File: config.mk
export PLATFORM = asap7
export DESIGN_NAME = alu_core_pipe
export DESIGN_NICKNAME = d
export VERILOG_FILES = /design/src/rtl/alu_core_pipe.sv
export SDC_FILE = /design/constraint.sdc
export NUM_CORES = 2
export LEC_CHECK = 0
export BUFFER_PORTS_ARGS = -buffer_cell BUFx2_ASAP7_75t_R
export CAP_MARGIN = 20
export CORE_UTILIZATION = 44
export CORNER = BC
export CTS_CLUSTER_DIAMETER = 50
export DETAILED_ROUTE_END_ITERATION = 8
export GPL_TIMING_DRIVEN = 0
export PLACE_DENSITY_LB_ADDON = 0.2
export SYNTH_ARGS = -nofsm -noshare
export SYNTH_HDL_FRONTEND = slang
export SYNTH_SLANG_ARGS = --single-unit
export TNS_END_PERCENT = 100
File: constraint.sdc
# times in ps, capacitances in fF
create_clock -name clk -period 774 [get_ports clk]
set_input_delay 77.4 -clock clk [delete_from_list [all_inputs] [get_ports clk]]
set_output_delay 77.4 -clock clk [all_outputs]
set_load 1 [all_outputs]
File: src/rtl/alu_core_pipe.sv
// Three-stage signed ALU: operand register, multiply, then add/logic into the P register.
// Every opcode has the same latency; MACC feeds back from the P register itself.
module alu_core_pipe #(
    parameter int A_W = 30,
    parameter int B_W = 18,
    parameter int P_W = 48,
    parameter int SAT = 0
) (
    input  logic           clk,
    input  logic           rst,
    input  logic           ce_i,
    input  logic           valid_i,
    input  logic [2:0]     op_i,
    input  logic           acc_clr_i,
    input  logic [A_W-1:0] a_i,
    input  logic [B_W-1:0] b_i,
    input  logic [P_W-1:0] c_i,
    output logic [P_W-1:0] p_o,
    output logic           valid_o,
    output logic           ovf_o
);
    localparam int M_W    = A_W + B_W;
    localparam int STAGES = 3;

    if (A_W + B_W > P_W) begin : g_width_check
        $error("alu_core_pipe: A_W+B_W must not exceed P_W");
    end

    typedef enum logic [2:0] {
        OP_ADD, OP_SUB, OP_MUL, OP_MACC, OP_MADD, OP_AND, OP_OR, OP_XOR
    } op_e;

    logic [STAGES:1] vld_pipe;

    // S1 operand registers
    logic [A_W-1:0] a1;
    logic [B_W-1:0] b1;
    logic [P_W-1:0] c1;
    op_e            op1;
    logic           clr1;

    // S2 product and carried operands
    logic [M_W-1:0] m2;
    logic [P_W-1:0] a2, c2;
    op_e            op2;
    logic           clr2;

    logic [M_W-1:0] a_m, b_m, prod;
    logic [P_W:0]   a_x, c_x, m_x, q_x, res;
    logic [P_W-1:0] p_nxt;
    logic           arith, ovf;

    assign a_m  = {{B_W{a1[A_W-1]}}, a1};
    assign b_m  = {{A_W{b1[B_W-1]}}, b1};
    assign prod = $signed(a_m) * $signed(b_m);

    always_comb begin
        a_x   = {a2[P_W-1], a2};
        c_x   = {c2[P_W-1], c2};
        m_x   = {{(P_W+1-M_W){m2[M_W-1]}}, m2};
        q_x   = {p_o[P_W-1], p_o};
        res   = '0;
        arith = 1'b1;
        case (op2)
            OP_ADD:  res = a_x + c_x;
            OP_SUB:  res = c_x - a_x;
            OP_MUL:  res = m_x;
            OP_MACC: res = (clr2 ? '0 : q_x) + m_x;
            OP_MADD: res = m_x + c_x;
            OP_AND:  begin res = a_x & c_x; arith = 1'b0; end
            OP_OR:   begin res = a_x | c_x; arith = 1'b0; end
            OP_XOR:  begin res = a_x ^ c_x; arith = 1'b0; end
        endcase
        // One guard bit is enough: every arithmetic result fits in P_W+1 bits.
        ovf   = arith & (res[P_W] ^ res[P_W-1]);
        p_nxt = res[P_W-1:0];
        if (SAT != 0 && ovf)
            p_nxt = res[P_W] ? {1'b1, {(P_W-1){1'b0}}} : {1'b0, {(P_W-1){1'b1}}};
    end

    always_ff @(posedge clk or posedge rst) begin
        if (rst) begin
            vld_pipe <= '0;
            a1 <= '0; b1 <= '0; c1 <= '0; op1 <= OP_ADD; clr1 <= 1'b0;
            m2 <= '0; a2 <= '0; c2 <= '0; op2 <= OP_ADD; clr2 <= 1'b0;
            p_o   <= '0;
            ovf_o <= 1'b0;
        end else if (ce_i) begin
            vld_pipe <= {vld_pipe[STAGES-1:1], valid_i};
            a1   <= a_i;
            b1   <= b_i;
            c1   <= c_i;
            op1  <= op_e'(op_i);
            clr1 <= acc_clr_i;
            m2   <= prod;
            a2   <= {{(P_W-A_W){a1[A_W-1]}}, a1};
            c2   <= c1;
            op2  <= op1;
            clr2 <= clr1;
            // P only moves on a valid beat, so bubbles never disturb the accumulator.
            if (vld_pipe[2]) begin
                p_o   <= p_nxt;
                ovf_o <= ovf;
            end
        end
    end

    assign valid_o = vld_pipe[STAGES];

endmodule
---- After elaboration in Yosys (flattened, before gate mapping) ----
Cells that the tools add are included.
cells by class
  equal/unequal tests ..................... 7
  multipliers ............................. 1
  bitwise operators ....................... 5
  muxes and demuxes ....................... 3
  reduce and logical (&&, ||, !) cells .... 3
  add/subtract/negate cells ............... 4
operator list
  kind                number
  $pmux 49 s8         1
  $add 30x48->49      1
  $add 48x48->49      1
  $add 49x49->49      1
  $and 49x49->49      1
  $mux 49             1
  $or 49x49->49       1
  $sub 48x30->49      1
  $xor 49x49->49      1
  $mul 30x18->48      1
  $eq 3x3->1 const B  4
  $eq 3x2->1 const B  2
  $eq 3x1->1 const B  1
  $logic_not 3->1     1
  $reduce_or 3->1     1
  $reduce_and 2->1    1
  $and 1x1->1         1
  $mux 1              1
  $xor 1x1->1         1
storage, ports and cells
  word-level logic and storage cells ...... 36
  bits in registers ....................... 282

---- Longest topological paths before layout ----
  depth after elaboration ................. 5
  mapped depth ............................ 32

---- Least setup slack after synthesis ----
No wires, ideal clock.
  path kind ............................... reg2reg
  start point ............................. reg b1[1]
  end point ............................... reg m2[46]
  setup slack ............................. -6.6 ps
  stages on the path, launching flop included .. 33
  arrival ................................. 765.8 ps
  period minus slack after synthesis ...... 780.6 ps
  setup time .............................. 14.8 ps
  cells stage by stage .................... DFFASRHQNx1 -> BUFx2 -> BUFx2 -> BUFx2 -> NOR2x1 -> FAx1 -> XOR2x2 -> INVx1 -> OR3x1 -> OAI21x1 -> XOR2x2 -> XOR2x2 -> FAx1 -> NOR2x1 -> FAx1 -> INVx1 -> FAx1 -> MAJx2 -> MAJx2 -> OA21x2 -> OA21x2 -> OA211x2 -> OA211x2 -> AO221x1 -> OA21x2 -> OA21x2 -> OA21x2 -> OA21x2 -> OA21x2 -> OR3x1 -> OA211x2 -> XNOR2x2 -> AO21x1
on the way
  word-level cells in the longest chain between the ends .. 1
RTL lines
  element                 RTL line  source
  start, declared         37        logic [B_W-1:0] b1;
  start signal, assigned  91        b1 <= b_i;
  $mul 30x18->48          55        assign prod = $signed(a_m) * $signed(b_m);
  end signal, assigned    95        m2 <= prod;
  end, declared           43        logic [M_W-1:0] m2;
Every way passes these cells.
A chain may end at the register's enable or synchronous reset.

---- Worst setup path after layout ----
  start point ............................. reg b1[4]
  end point ............................... reg m2[46]
The elaborated chain is that of the path after synthesis.

==> impl_metrics.env <==
export IMPL_status="completed"
export IMPL_grt_use_total=0.133
export IMPL_rsz0062_at_grt="true"
export IMPL_ys_types=51
export IMPL_ys_warn_count=1
export IMPL_yosys_top_cells_area="DFFASRHQNx1 (18%), FAx1 (17%), NOR2x1 (8.1%), INVx1 (6.9%), XNOR2x2 (6.6%)"
export IMPL_grt_pass1_vias=40754
export IMPL_routedLengthm2_um=6100
export IMPL_wl_per_cell_um=2.84
export IMPL_drtPass1Iterations=7
export IMPL_synth_main_ff_cell="DFFASRHQNx1"
export IMPL_r2r_slack_ps=6
export IMPL_timing_final_crit_share=0.992
export IMPL_worst_setup_path_type="reg2reg"
export IMPL_syn_avg_cell_area_um2=0.118
export IMPL_ys_seq_elements=282
export IMPL_grt_overflow_total=0
export IMPL_slew_headroom=0.615
export IMPL_netlist_area_um2=603
export IMPL_numCtsBuffers=19
export IMPL_reg2regPathDepth=28
export IMPL_port_buffers=153
export IMPL_slew_viol_final=0
export IMPL_cp_slowest_stage_delay_ps=72
export IMPL_start_util=0.444
export IMPL_die_y_um=39.0
export IMPL_clkTransAtPathRegs_ps=21
export IMPL_cap_violations=0
export IMPL_setup_worst_path_start_class="flip-flop"
export IMPL_drive_gt1_frac=0.361
export IMPL_num_vias=45796
export IMPL_skew_ps=8.56
export IMPL_clock_tree_buffer_depth=3
export IMPL_synthTopCellsByCount="INVx1 (950), NOR2x1 (558), FAx1 (489)"
export IMPL_final_net_count=6227
export IMPL_drc=0
export IMPL_vias_per_cell=7.65
export IMPL_clk_latency_ps=76
export IMPL_grt_max_degree=58
export IMPL_dieArea_um2=1520
export IMPL_io_pins=154
export IMPL_place_gp_congestion=0.634
export IMPL_die_w_um=39.0
export IMPL_wl_m4_um=1840
export IMPL_startpoint="b1[4]"
export IMPL_timing_rr_end="m2[46]"
export IMPL_max_slew_worst_pin_slew_ps=123
export IMPL_cp_end_kind="flip-flop"
export IMPL_async_flop_share=1.00
export IMPL_crit_required_ps=831
export IMPL_ant_nets=0
export IMPL_syn_instance_count=5096
export IMPL_row_count=136
export IMPL_yosysTopAreaCell="DFFASRHQNx1"
export IMPL_final_util=0.485
export IMPL_core_um2=1360
export IMPL_path_max_fanout=16
export IMPL_htree_levels=1
export IMPL_crit_end="m2[46]"
export IMPL_dp_hpwl_um=14300
export IMPL_wl_um=17000
export IMPL_r2r_start="b1[4]"
export IMPL_synth_most_common_cell="INVx1"
export IMPL_crit_arrival_ps=825
export IMPL_crit_slowest_cell="FAx1"
export IMPL_finalCriticalPeriod_ps=768
export IMPL_finalSetupViolations=0
export IMPL_holdCritPathClass="in2reg"
export IMPL_synth_top_area_share=0.177
export IMPL_finalHoldViolCount=0
export IMPL_drt_iter0_drc=1238
export IMPL_diodes=0
export IMPL_fmax_mhz=1300
export IMPL_synthToLayoutAreaGrowth_pct=9.14
export IMPL_fill_cells=7646
export IMPL_ctsRootBufferMaster="BUFx8"
export IMPL_seq_area_frac_synth=0.177
export IMPL_grt_pass1_wl_um=24800
export IMPL_cts_tree="done"
export IMPL_clock_sinks=282
export IMPL_path_common_cell="FAx1"
export IMPL_wl_m3_um=8710
-- cell families (layout without fill, tap and decap cells) --
group | count (synthesis) | in the layout | synth area share
compound gates | 975 | 975 | 0.185
flops | 282 | 282 | 0.177
fa+ha+maj | 605 | 605 | 0.191
simple gates | 1531 | 1531 | 0.230
buf+inv | 1316 | 1585 | 0.115
xor+xnor | 386 | 386 | 0.103
other cells | 1 | 282 | 0.0000725
-- flip-flops by register name, indices dropped and copies added (netlist names), 18 cells and up --
name	cells
a2	30
p_o	48
m2	48
a1	30
b1	18
c2	48
c1	48
-- metal layers --
metal / vias up / part of all wire / global-route usage
M2: 26988 / 0.36 / 0.312
M5: 2 / 0.020 / 0.0164
M6: 0 / 0 / 0
M1: 15653 / - / -
M3: 2952 / 0.51 / 0.284
M4: 201 / 0.11 / 0.0315
M7: - / 0 / 0
-- timing repair --
action	CTS	global route
hold buffers	0	0
endpoints found under the setup margin	8	5
gates resized for setup	106	69
gates cloned	0	2
pin swaps	29	57
setup buffers	31	59
hold endpoints to repair	0	0
-- worst max-delay path: cells and delay by family, from the launching register on --
| kind | cells | cell delay [ps] |
|---|---|---|
| simple gates | 3 | 55 |
| compound gates | 10 | 208 |
| flops | 1 | 43 |
| fa+ha+maj | 7 | 279 |
| xor+xnor | 1 | 23 |
| buf+inv | 7 | 133 |
-- worst min path at each step --
stage / startpoint / endpoint / slack [ps] / cells past startpoint
6_report: c_i[5] / c1[5] / 12 / 2
5_1_grt: c_i[37] / c1[37] / 8 / 2
4_1_cts: c_i[39] / c1[39] / 6 / 2
3_5_place_dp: p_o[37] / p_o[37] / 42 / 1
3_3_place_gp: p_o[37] / p_o[37] / 42 / 1
2_1_floorplan: p_o[41] / p_o[41] / 39 / 1
-- metrics by stage --
step	TNS [ps]	cells	hold slack [ps]	worst slack [ps]	instance area [um^2]
after floorplan	0	5377	39.2	0.392	616
after global placement	-18559	5871	41.7	-106	637
after detailed placement	-302	5876	42.0	-83.5	638
after CTS	0	5930	5.66	0.109	651
after global routing	-27.1	5987	8.47	-12.6	658
final	0	5987	12.0	5.93	658
-- cell type report --
type                       instances  area (um^2)  area share
clock inverter                    11         1.60     0.00244
inverter                         952         41.7      0.0634
timing repair buffer             250         21.0      0.0319
multi-input combinational       3497          428       0.650
clock buffer                      22         6.14     0.00932
buffer                           350         31.1      0.0472
sequential                       282          107       0.162
tap                              341         9.94      0.0151
tie                              282         12.3      0.0187
-- placed cells by master, fill, tap and decap left out, types with 38 or more instances in the layout --
cell type / instances
AND2x2: 200
AND3x1: 60
AND4x1: 38
AO21x1: 142
AO22x1: 54
AOI21x1: 72
BUFx2: 430
BUFx3: 101
BUFx6f: 38
DFFASRHQNx1: 282
FAx1: 489
INVx1: 948
MAJx2: 116
NAND2x1: 312
NOR2x1: 549
OA211x2: 107
OA21x2: 359
OAI21x1: 117
OR2x2: 162
OR3x1: 115
TIEHIx1: 282
XNOR2x2: 250
XOR2x2: 134
Power is not shown: default switching activity piles up to over one toggle a cycle in this logic, so the estimate is an artifact.
